**config.mk**
```make
export PLATFORM = ihp-sg13g2
export DESIGN_NAME = fir_mavg_lpf
export DESIGN_NICKNAME = d
export VERILOG_FILES = /design/src/rtl/fir_mavg_lpf.sv
export SDC_FILE = /design/constraint.sdc
export NUM_CORES = 1
export LEC_CHECK = 0
export ABC_AREA = 1
export BUFFER_PORTS_ARGS = -buffer_cell sg13g2_buf_1
export CAP_MARGIN = 20
export CORE_MARGIN = 17
export CORE_UTILIZATION = 60
export CTS_BUF_LIST = sg13g2_buf_4
export CTS_CLUSTER_SIZE = 6
export DETAILED_ROUTE_END_ITERATION = 12
export PLACE_DENSITY = 0.81
export SLEW_MARGIN = 20
export SYNTH_ARGS = -nofsm -noshare
export SYNTH_HDL_FRONTEND = slang
export SYNTH_SLANG_ARGS = --single-unit
```
**constraint.sdc**
```tcl
create_clock -name clk -period 3.54 [get_ports clk]
set_clock_uncertainty 0.2 [all_clocks]
set_input_delay 0.708 -clock clk [delete_from_list [all_inputs] [get_ports clk]]
set_output_delay 0.708 -clock clk [all_outputs]
set_load 0.03 [all_outputs]
```
**src/rtl/fir_mavg_lpf.sv**
```systemverilog
// Moving-average low-pass filter with window N = 2^mode and a WARM/RUN warm-up gate.
// Define FIR_MAVG_ROUND_EN to round half-up instead of truncating the average.
module fir_mavg_lpf #(
  parameter int DW     = 8,
  parameter int MODE_W = 2
) (
  input  logic              clk,
  input  logic              rst_n,
  input  logic [MODE_W-1:0] mode,
  input  logic              din_valid,
  input  logic [DW-1:0]     din,
  output logic              dout_valid,
  output logic [DW-1:0]     dout
);

  localparam int MAXMODE = (1 << MODE_W) - 1;
  localparam int NMAX    = 1 << MAXMODE;
  localparam int ACC_W   = DW + MAXMODE;
  localparam int IDX_W   = MAXMODE;
  localparam int CNT_W   = MAXMODE + 1;

  localparam logic [0:0] ST_WARM = 1'b0;
  localparam logic [0:0] ST_RUN  = 1'b1;

  logic [MODE_W-1:0] mode_q, mode_d;
  logic [0:0]        state_q, state_d;
  logic [CNT_W-1:0]  cnt_q, cnt_d;
  logic [ACC_W-1:0]  acc_q, acc_d;
  logic [DW-1:0]     tap_q [NMAX];
  logic [DW-1:0]     tap_d [NMAX];
  logic [DW-1:0]     dout_q, dout_d;
  logic              dout_valid_q, dout_valid_d;

  logic              mode_chg;
  logic [CNT_W-1:0]  win_len;
  logic [IDX_W-1:0]  oldest_idx;
  logic [DW-1:0]     oldest;
  logic [ACC_W-1:0]  acc_sum;
  logic [ACC_W-1:0]  half;
  logic [ACC_W-1:0]  acc_rnd;
  logic [DW-1:0]     avg;
  logic [CNT_W-1:0]  cnt_inc;
  logic              win_full;

  // Datapath: the sample leaving the window is tap[N-1] before the shift.
  always_comb begin
    mode_chg   = (mode != mode_q);
    win_len    = CNT_W'(1) << mode_q;
    oldest_idx = IDX_W'(win_len - CNT_W'(1));
    oldest     = tap_q[oldest_idx];
    acc_sum    = acc_q + ACC_W'(din) - ACC_W'(oldest);
`ifdef FIR_MAVG_ROUND_EN
    half       = ACC_W'(win_len >> 1);
`else
    half       = '0;
`endif
    acc_rnd    = acc_sum + half;
    avg        = DW'(acc_rnd >> mode_q);
    cnt_inc    = cnt_q + CNT_W'(1);
    win_full   = (cnt_inc == win_len);
  end

  // NOTE: every _d gets its _q value first so no path leaves it unassigned (no latch).
  always_comb begin
    mode_d       = mode_q;
    state_d      = state_q;
    cnt_d        = cnt_q;
    acc_d        = acc_q;
    tap_d        = tap_q;
    dout_d       = dout_q;
    dout_valid_d = 1'b0;

    if (mode_chg) begin
      // The strobe on a change cycle is dropped: its sample belongs to no window.
      mode_d  = mode;
      state_d = ST_WARM;
      cnt_d   = '0;
      acc_d   = '0;
      for (int i = 0; i < NMAX; i++) tap_d[i] = '0;
    end else if (din_valid) begin
      acc_d    = acc_sum;
      tap_d[0] = din;
      for (int i = 1; i < NMAX; i++) tap_d[i] = tap_q[i-1];

      if (state_q == ST_RUN) begin
        dout_d       = avg;
        dout_valid_d = 1'b1;
      end else begin
        // Partial-window averages are never published; dout keeps the last valid result.
        cnt_d = cnt_inc;
        if (win_full) begin
          state_d      = ST_RUN;
          dout_d       = avg;
          dout_valid_d = 1'b1;
        end
      end
    end
  end

  // NOTE: sequential state uses <= only so every register samples pre-edge values.
  always_ff @(posedge clk) begin
    if (!rst_n) begin
      mode_q       <= mode;
      state_q      <= ST_WARM;
      cnt_q        <= '0;
      acc_q        <= '0;
      // NOTE: the delay line is cleared on reset because stale taps would corrupt the running sum.
      for (int i = 0; i < NMAX; i++) tap_q[i] <= '0;
      dout_q       <= '0;
      dout_valid_q <= 1'b0;
    end else begin
      mode_q       <= mode_d;
      state_q      <= state_d;
      cnt_q        <= cnt_d;
      acc_q        <= acc_d;
      for (int i = 0; i < NMAX; i++) tap_q[i] <= tap_d[i];
      dout_q       <= dout_d;
      dout_valid_q <= dout_valid_d;
    end
  end

  assign dout       = dout_q;
  assign dout_valid = dout_valid_q;

endmodule

```
==> results of run 1 <==
==> where the power goes <==
| part | internal [uW] | switching (uW) |
|---|---|---|
| logic | 54.5 | 121 |
| registers | 1400 | 7.24 |
| clock network | 180 | 224 |
==> logic make-up (layout without fill, tap and decap cells) <==
logic type      count (synthesis)  in the layout  synth area share (%)
compound gates                141            141                 14.98
flops                          91             91                 50.42
xor+xnor                       24             24                 3.940
other cells                     1             91               0.08209
simple gates                  270            270                 24.20
buf+inv                        72            127                 6.383
==> layout by cell type (no fill, tap or decap), types with 5 or more instances in the layout <==
cell type and count:
nor2_2 5, nand2_2 16, xnor2_1 16, nor3_1 5, o21ai_1 25, nor2b_1 9
dfrbpq_1 91, a21oi_1 97, tiehi 91, xor2_1 8, nor2_1 19, buf_4 17
nand2b_1 6, nand3_1 22, a22oi_1 15, inv_1 41, buf_1 66, nand2_1 179
==> final cells by class <==
class / count / area [sq um] / area share [%]
inverter: 39 / 232.2 / 2.342
timing repair buffer: 66 / 479.0 / 4.831
clock inverter: 5 / 27.22 / 0.2745
multi-input combinational: 435 / 3812 / 38.44
clock buffer: 17 / 246.8 / 2.489
tie: 91 / 660.4 / 6.661
sequential: 91 / 4458 / 44.96
==> worst min-delay path, stage by stage (launching register included) <==
cell	delay, ns
dfrbpq_1	0.18
nand2_1	0.04
a21oi_1	0.05
==> registers in the layout (all words and copies together), names as in the netlist <==
register	cells
dout	8
dout_valid	1
acc_q	11
state_q	1
tap_q	64
mode_q	2
cnt_q	4
==> routing by layer <==
layer	GRT usage, %	vias to the layer above
Metal4	0.1132	0
Metal1	-	2210
Metal3	12.64	118
Metal5	0	-
Metal2	23.25	1853
==> synth_stat cells <==
| library cell | instances | area share [%] |
|---|---|---|
| nand2_2 | 16 | 2.0 |
| a21oi_2 | 2 | 0.33 |
| inv_2 | 1 | 0.082 |
| a21o_1 | 2 | 0.29 |
| inv_1 | 36 | 2.2 |
| a22oi_1 | 15 | 1.8 |
| nor2b_2 | 2 | 0.29 |
| a21oi_1 | 97 | 10 |
| tiehi | 1 | 0.082 |
| buf_1 | 28 | 2.3 |
| nor3_1 | 5 | 0.51 |
| nor2_2 | 5 | 0.62 |
| nor2_1 | 19 | 1.6 |
| dfrbpq_1 | 91 | 50 |
| xnor2_1 | 16 | 2.6 |
| or2_1 | 1 | 0.10 |
| and2_1 | 4 | 0.41 |
| inv_8 | 1 | 0.21 |
| nor2b_1 | 9 | 0.92 |
| buf_4 | 2 | 0.33 |
| o21ai_1 | 25 | 2.6 |
| inv_4 | 1 | 0.12 |
| xor2_1 | 8 | 1.3 |
| buf_16 | 2 | 1.0 |
| nand4_1 | 2 | 0.25 |
| nand2_1 | 179 | 15 |
| buf_2 | 1 | 0.10 |
| nand3_1 | 22 | 2.3 |
| nand2b_1 | 6 | 0.62 |
==> worst max-delay path by stage <==
stage | to | start
after floorplan | dout[7]$_SDFFE_PN0P_ | din[1]
after global placement | dout[6]$_SDFFE_PN0P_ | mode_q[0]$_DFFE_PP_
after detailed placement | dout[7]$_SDFFE_PN0P_ | mode_q[0]$_DFFE_PP_
after CTS | dout[7]$_SDFFE_PN0P_ | mode_q[0]$_DFFE_PP_
after global routing | dout[7]$_SDFFE_PN0P_ | mode_q[0]$_DFFE_PP_
final | dout[7]$_SDFFE_PN0P_ | mode_q[0]$_DFFE_PP_
==> metrics by stage <==
stage                     utilization, %  worst slack, ns  area, sq um  total power, uW
after floorplan                        -            1.142         9495             1558
after global placement             68.02           0.8335         9642             1592
after detailed placement           68.02           0.7732         9642             1597
after CTS                          69.96           0.7565         9916             1991
after global routing               69.96           0.4816         9916             2055
final                              69.96           0.7200         9916             1985
==> results.md, run 1 <==
* Crit-path max cell delay at 0.29 ns
* Final setup viols at 0
* P_leak at 0.2956 uW
* Final #Nets at 754
* Fill cells at about 720
* Max-fanout violation count at 1
* Hold Slack at just over 0.1 ns
* Remaining routing DRC violations at 0
* Ratio of cells with drive above 1 in the final layout at 6.048%
* Worst r2r path cells at 22
* CTS sink cnt at 91
* Max IR drop VDD at roughly 3.8 mV
* Hold-fix buffers at CTS at 0
* Initial Util at 62.38%
* Worst skew pair latency at just under 0.3 ns
* Highest metal used: Metal4
* # Taps at 0
* Netlist cell types at 29
* Status: complete, but fails checks
* Clock Tree Buf Depth at 2
* Placed Cells at between 700 and 800
* Global-route wire length before repair at 24680 microns
* Levels on crit path at 22
* First DRT Iteration DRCs at about 220
* GPL Wtd Cong at 0.4584
* Synth-to-Final Area Change at 12.15%
* Vias in the first global route at about 4100
* Post-CTS setup repair buffer count at 0
* Worst slew pin tran at 0.3287 ns
* Row cnt at 31
* Metal4 wire len at 618 microns
* I/O pins at 22
* Sequential area share after synthesis at about half
* Clock-pin slew on the worst setup and hold paths at about 0.05 ns
* CTS root buf: buf_4
* CP cell instances: buf_1 > buf_1 > nor2_2 > a22oi_1 > nand2_1 > xnor2_1 > nor2b_1 > a21oi_2 > o21ai_1 > nand2_2 > nand2_2 > nand2_2 > nand2_2 > nand3_1 > nand2_2 > xnor2_1 > nand2_1 > nand3_1 > nand2_1 > nor2_2 > nor2b_2 > nor2b_2
* Minimum clock period at 2.820 ns
* Cell area after synthesis at 0.008842 sq mm
* RSZ-0062 raised after global routing: false
* DIE AREA at ~0.024 sq mm
* Hold Crit Start: tap_q[19]$_SDFFE_PP0P_
* Pwr/cell area at ~200 mW/mm^2
* Post-CTS Resized at 0
* Worst R2R End: dout[7]$_SDFFE_PN0P_
* Hold Violations, Final at 0
* Ant diodes at 0
* Crit path max fanout at 8
* Drt pass-1 iters at 4
* Synth warn at 1
* Final Cycle Share at about 80%
* Crit path max-delay family: simple AND/OR/NAND/NOR gates
* Crit-path most repeated cell: nand2_2
* Max-slew violation count at 0
* Die Span Y at 155.4 microns
* Hold Crit Depth at 2
* Largest net degree at the start of global routing at 17
* Via count at 4181
* Layout Cells excl Fill at 744
* CTS tree: built
* Setup total negative slack at 0 ns
* Max Freq at between 0.3 and 0.4 GHz
* CP Class: flip-flop to flip-flop
* Max-Cap Viols at 0
* Avg Inst Size Synth at 14.76 sq um
* ANT nets after route at 0
* Via density at 5.620
* Wl on Metal2 at approximately 8000 microns
* Crit. End Element: flip-flop
* Worst Path Arrival at around 2.8 ns
* Crit path launch type: flip-flop
* CTS H-tree lvls at 4
* Grt total ovfl at 0
* Failing checks: max-fanout violations
* Initial antenna violation count at 0
* WL Metal3 at 5909 microns
* CTS buffer count at 17
* Die X at between 150 and 200 microns
* Number of synthesized register bits at 91
* Synthesized instance count at 599
* DPL Wire Length at 11630 microns
* Buf/Inv on CP at 2
* Routed len/inst at 19.68 microns
* Hold crit path type: flip-flop to flip-flop
* GRT Total Usage at 8.694%
* R2r setup slk at 0.72 ns
* Launching point of the worst reg2reg path: mode_q[0]$_DFFE_PP_
* Normalized max-slew margin at 86.89%
* Buffers on Ports at 21
* Required time at the worst-slack endpoint at ~3.5 ns
* WHS Endpoint: tap_q[19]$_SDFFE_PP0P_
* Crit-path slowest cell: dfrbpq_1
* Core area at ~0.014 sq mm
* Post-Route WL at 14640 microns
Note: power is estimated with default switching activity, not from simulation.
==> run 2: changes to the inputs <==
--- a/config.mk
+++ b/config.mk
@@ -5,15 +5,15 @@
 export SDC_FILE = /design/constraint.sdc
 export NUM_CORES = 1
 export LEC_CHECK = 0
-export ABC_AREA = 1
+export ABC_AREA = 0
 export BUFFER_PORTS_ARGS = -buffer_cell sg13g2_buf_1
 export CAP_MARGIN = 20
 export CORE_MARGIN = 17
-export CORE_UTILIZATION = 60
+export CORE_UTILIZATION = 57
 export CTS_BUF_LIST = sg13g2_buf_4
 export CTS_CLUSTER_SIZE = 6
 export DETAILED_ROUTE_END_ITERATION = 12
-export PLACE_DENSITY = 0.81
+export PLACE_DENSITY = 0.8
 export SLEW_MARGIN = 20
 export SYNTH_ARGS = -nofsm -noshare
 export SYNTH_HDL_FRONTEND = slang
==> constraint.sdc (replaced) <==
create_clock -name clk -period 2.35 [get_ports clk]
set_clock_uncertainty 0.2 [all_clocks]
set_input_delay 0.47 -clock clk [delete_from_list [all_inputs] [get_ports clk]]
set_output_delay 0.47 -clock clk [all_outputs]
set_load 0.03 [all_outputs]
==> results.md, run 2 <==
* RSZ-0062 raised after global routing: true
* Yosys top cell area share at 44.14% (-6.3 points)
* Area taken by flip-flops and latches at 0.004462 sq mm (about the same)
* DPL Wire Length at 13060 microns (+12%)
* Placement Setup Slack at -0.2732 ns (-1.046 ns)
* ANT nets after route at 0 (unchanged)
* Setup ws final at -0.2586 ns (-0.9787 ns)
* Crit-path slowest cell: mux4_1
* WHS Endpoint: mode_q[1]$_DFFE_PP_
* Clock-pin slew on the worst setup and hold paths at 0.05 ns (about the same)
* CP cell instances: buf_8 > buf_16 > mux4_1 > buf_1 > nor2b_1 > o21ai_1 > and3_1 > nor2b_2 > a221oi_1 > buf_8 > buf_8 > xnor2_1 > buf_2 > buf_1 > nand2_2 > o21ai_1 > a21oi_2 > o21ai_1
* Crit. End Element: flip-flop
* CTS root buf: buf_4
* Hold Slack at 0.08319 ns (-0.01897 ns)
* Final Util at 69.87% (-0.082 points)
* I/O pins at 22 (unchanged)
* Required time at the worst-slack endpoint at 2.31 ns (-1.21 ns)
* CTS H-tree lvls at 4 (unchanged)
* Dominant cell by count in the synthesized netlist: nor2_1
* Clock network power share at 18.9% (-1.4 points)
* Worst slew pin tran at 0.3172 ns (-0.01153 ns)
* Largest register FFs at 64 (unchanged)
* Final #Nets at 889 (+18%)
* Netlist cell types at 39 (+34%)
* Number of synthesized register bits at 91 (unchanged)
* Failing checks: max-fanout violations, negative setup slack
* Max-fanout violation count at 1 (unchanged)
* Post-Route WL at 17560 microns (+20%)
* Hold Crit Start: mode[1]
* Routed len/inst at 19.98 microns (+1.5%)
* CTS sink cnt at 91 (unchanged)
* Initial Util at 59.31% (-3.1 points)
* Crit path max fanout at 6 (-2)
* Worst skew pair latency at 0.29 ns (about the same)
* Normalized max-slew margin at 87.35% (+0.46 points)
* Vias in the first global route at 4733 (+15%)
* Synth area leader: dfrbpq_1
* Die X at 167.1 microns (+7.5%)
* Hold Crit Depth at 1 (-1)
* CP Class: flip-flop to flip-flop
* Most common cell after layout, fill and taps aside: buf_1
* Max Freq at 0.3833 GHz (+8.1%)
* Status: complete, but fails checks
* Ant diodes at 0 (unchanged)
* Dpl cell area at 0.01127 sq mm (+17%)
* Drt pass-1 iters at 5 (+1)
* # Taps at 0 (unchanged)
* Row cnt at 34 (+9.7%)
* Max-slew violation count at 0 (unchanged)
* P_int at 2614 uW (+60%)
* Minimum clock period at 2.609 ns (-0.2113 ns)
* Max-Cap Viols at 0 (unchanged)
* Final instance area at 0.01190 sq mm (+20%)
* Clock Tree Buf Depth at 2 (unchanged)
* GPL Wtd Cong at 0.4541 (-0.94%)
* Synthesized instance count at 653 (+9.0%)
* Hold crit path type: primary input to flip-flop
* DIE AREA at 0.02792 sq mm (+16%)
* Most frequent cells in the layout: buf_1 (142), nor2_1 (102), tiehi (91)
* Hold-fix buffers at CTS at 0 (unchanged)
* Sequential area share after synthesis at 44.14% (-6.3 points)
* Worst Path Arrival at 2.57 ns (-0.23 ns)
* Area taken by multi-input logic gates at 0.004959 sq mm (+30%)
* Crit path max-delay family: buffers and inverters
* Launching point of the worst reg2reg path: mode_q[0]$_DFFE_PP_
* Global-route wire length before repair at 28600 microns (+16%)
* Final Cycle Share at 111.0% (+31 points)
* Psw at 627.0 uW (+78%)
* Via count at 5025 (+20%)
* Most flops, register: tap_q
* Avg Inst Size Synth at 15.47 sq um (+4.8%)
* Flop pwr share at 65.4% (-5.4 points)
* Core area at 0.01703 sq mm (+20%)
* Cell area after synthesis at 0.01010 sq mm (+14%)
* First DRT Iteration DRCs at 227 (+5.6%)
* Buf/Inv on CP at 7 (+5)
* Worst r2r path cells at 18 (-18%)
* Initial antenna violation count at 0 (unchanged)
* Grt total ovfl at 0 (unchanged)
* Top cells by instance count after synthesis: nor2_1 (103), dfrbpq_1 (91), a21oi_1 (90)
* Area contributors post-synth: dfrbpq_1 (44%), a21oi_1 (8.1%), nor2_1 (7.4%)
* Synth-to-Final Area Change at 17.80%
* Crit path launch type: flip-flop
* Worst R2R End: dout[2]$_SDFFE_PN0P_
* Pwr/cell area at 272.4 mW/mm^2 (+36%)
* Ratio of cells with drive above 1 in the final layout at 7.281% (+1.2 points)
* GRT Total Usage at 8.641% (-0.054 points)
* CTS buffer count at 17 (unchanged)
* Fill cells at 815 (+14%)
* Buffers on Ports at 21 (unchanged)
* Main synth FF type: dfrbpq_1
* Largest net degree at the start of global routing at 17 (unchanged)
* Crit-path max cell delay at 0.23 ns (-0.06 ns)
* Layout Cells excl Fill at 879 (+18%)
* Sw Share at 19.35% (+1.6 points)
* Final setup viols at 15 (+15)
* Placed Cells at 832 (+15%)
* Remaining routing DRC violations at 0 (unchanged)
* P_leak at 0.3772 uW (+28%)
* Synth warn at 1 (unchanged)
* Max IR drop VDD at 3.777 mV (-1.2%)
* Hold Violations, Final at 0 (unchanged)
* R2r setup slk at -0.26 ns (-0.98 ns)
* Gate power share at 15.8% (+7.0 points)
* Via density at 5.717 (+1.7%)
* Die Span Y at 167.1 microns (+7.5%)
* CTS tree: built
-- run 2: cell type report --
type / instances / area share (%)
Clock buffer: 17 / 2.074
Clock inverter: 5 / 0.2288
Inverter: 18 / 0.9303
Multi-Input combinational cell: 491 / 41.68
Sequential cell: 91 / 37.50
Tie cell: 91 / 5.551
Timing Repair Buffer: 166 / 12.03
-- run 2: metrics by stage --
stage	power [uW]	setup TNS, ns
2_1_floorplan	2458	-0.4764
3_3_place_gp	2553	-1.909
3_5_place_dp	2566	-2.717
4_1_cts	3213	-1.161
5_1_grt	3359	-4.669
6_report	3241	-2.440
-- run 2: how the worst max path moves through the flow --
stage                        startpoint              endpoint  slack (ns)  cells after the start
floorplan                        din[1]  dout[5]$_SDFFE_PN0P_       -0.09                     14
global placement                 din[4]  dout[4]$_SDFFE_PN0P_       -0.22                     13
detailed placement               din[4]  dout[4]$_SDFFE_PN0P_       -0.27                     13
CTS                 mode_q[0]$_DFFE_PP_  dout[4]$_SDFFE_PN0P_       -0.16                     16
global route        mode_q[0]$_DFFE_PP_  dout[2]$_SDFFE_PN0P_       -0.42                     18
finish              mode_q[0]$_DFFE_PP_  dout[2]$_SDFFE_PN0P_       -0.26                     18
-- run 2: kinds of logic after synthesis --
| kind of cell | Yosys count | share of synthesized area, % |
|---|---|---|
| XOR/XNOR | 43 | 6.181 |
| multiplexers | 17 | 4.635 |
| other | 1 | 0.07187 |
| AO/OA/AOI/OAI | 155 | 14.76 |
| AND/OR/NAND/NOR | 276 | 23.03 |
| buffers and inverters | 70 | 7.169 |
| flip-flops | 91 | 44.14 |
-- run 2: worst reg2reg max path, stage by stage (launching register included) --
cell and delay [ns]:
dfrbpq_2 0.20, buf_8 0.09, buf_16 0.07, mux4_1 0.23, buf_1 0.09, nor2b_1 0.15, o21ai_1 0.16, and3_1 0.17
nor2b_2 0.10, a221oi_1 0.18, buf_8 0.14, buf_8 0.07, xnor2_1 0.09, buf_2 0.14, buf_1 0.09, nand2_2 0.05
o21ai_1 0.06, a21oi_2 0.10, o21ai_1 0.11
-- run 2: layer usage --
layer / vias up / track usage [%] / wire length [microns]
Metal5: - / 0 / 0
Metal1: 2629 / - / -
Metal3: 226 / 11.76 / 6735
Metal2: 2170 / 24.08 / 9550
Metal4: 0 / 0.3263 / 1276
-- run 2: power groups by stage --
stage	logic [uW]	registers, uW	clock network (uW)
3_5_place_dp	419	2150	0
2_1_floorplan	313	2150	0
3_3_place_gp	407	2150	0
6_report	511	2120	612
5_1_grt	556	2120	687
4_1_cts	466	2120	630
-- run 2: timing repair --
item                       in CTS  in global routing
gates resized for setup        13                 10
setup buffers                  16                 11
pin swaps                      16                 18
setup endpoints to repair      14                 15
cloned                          0                  0
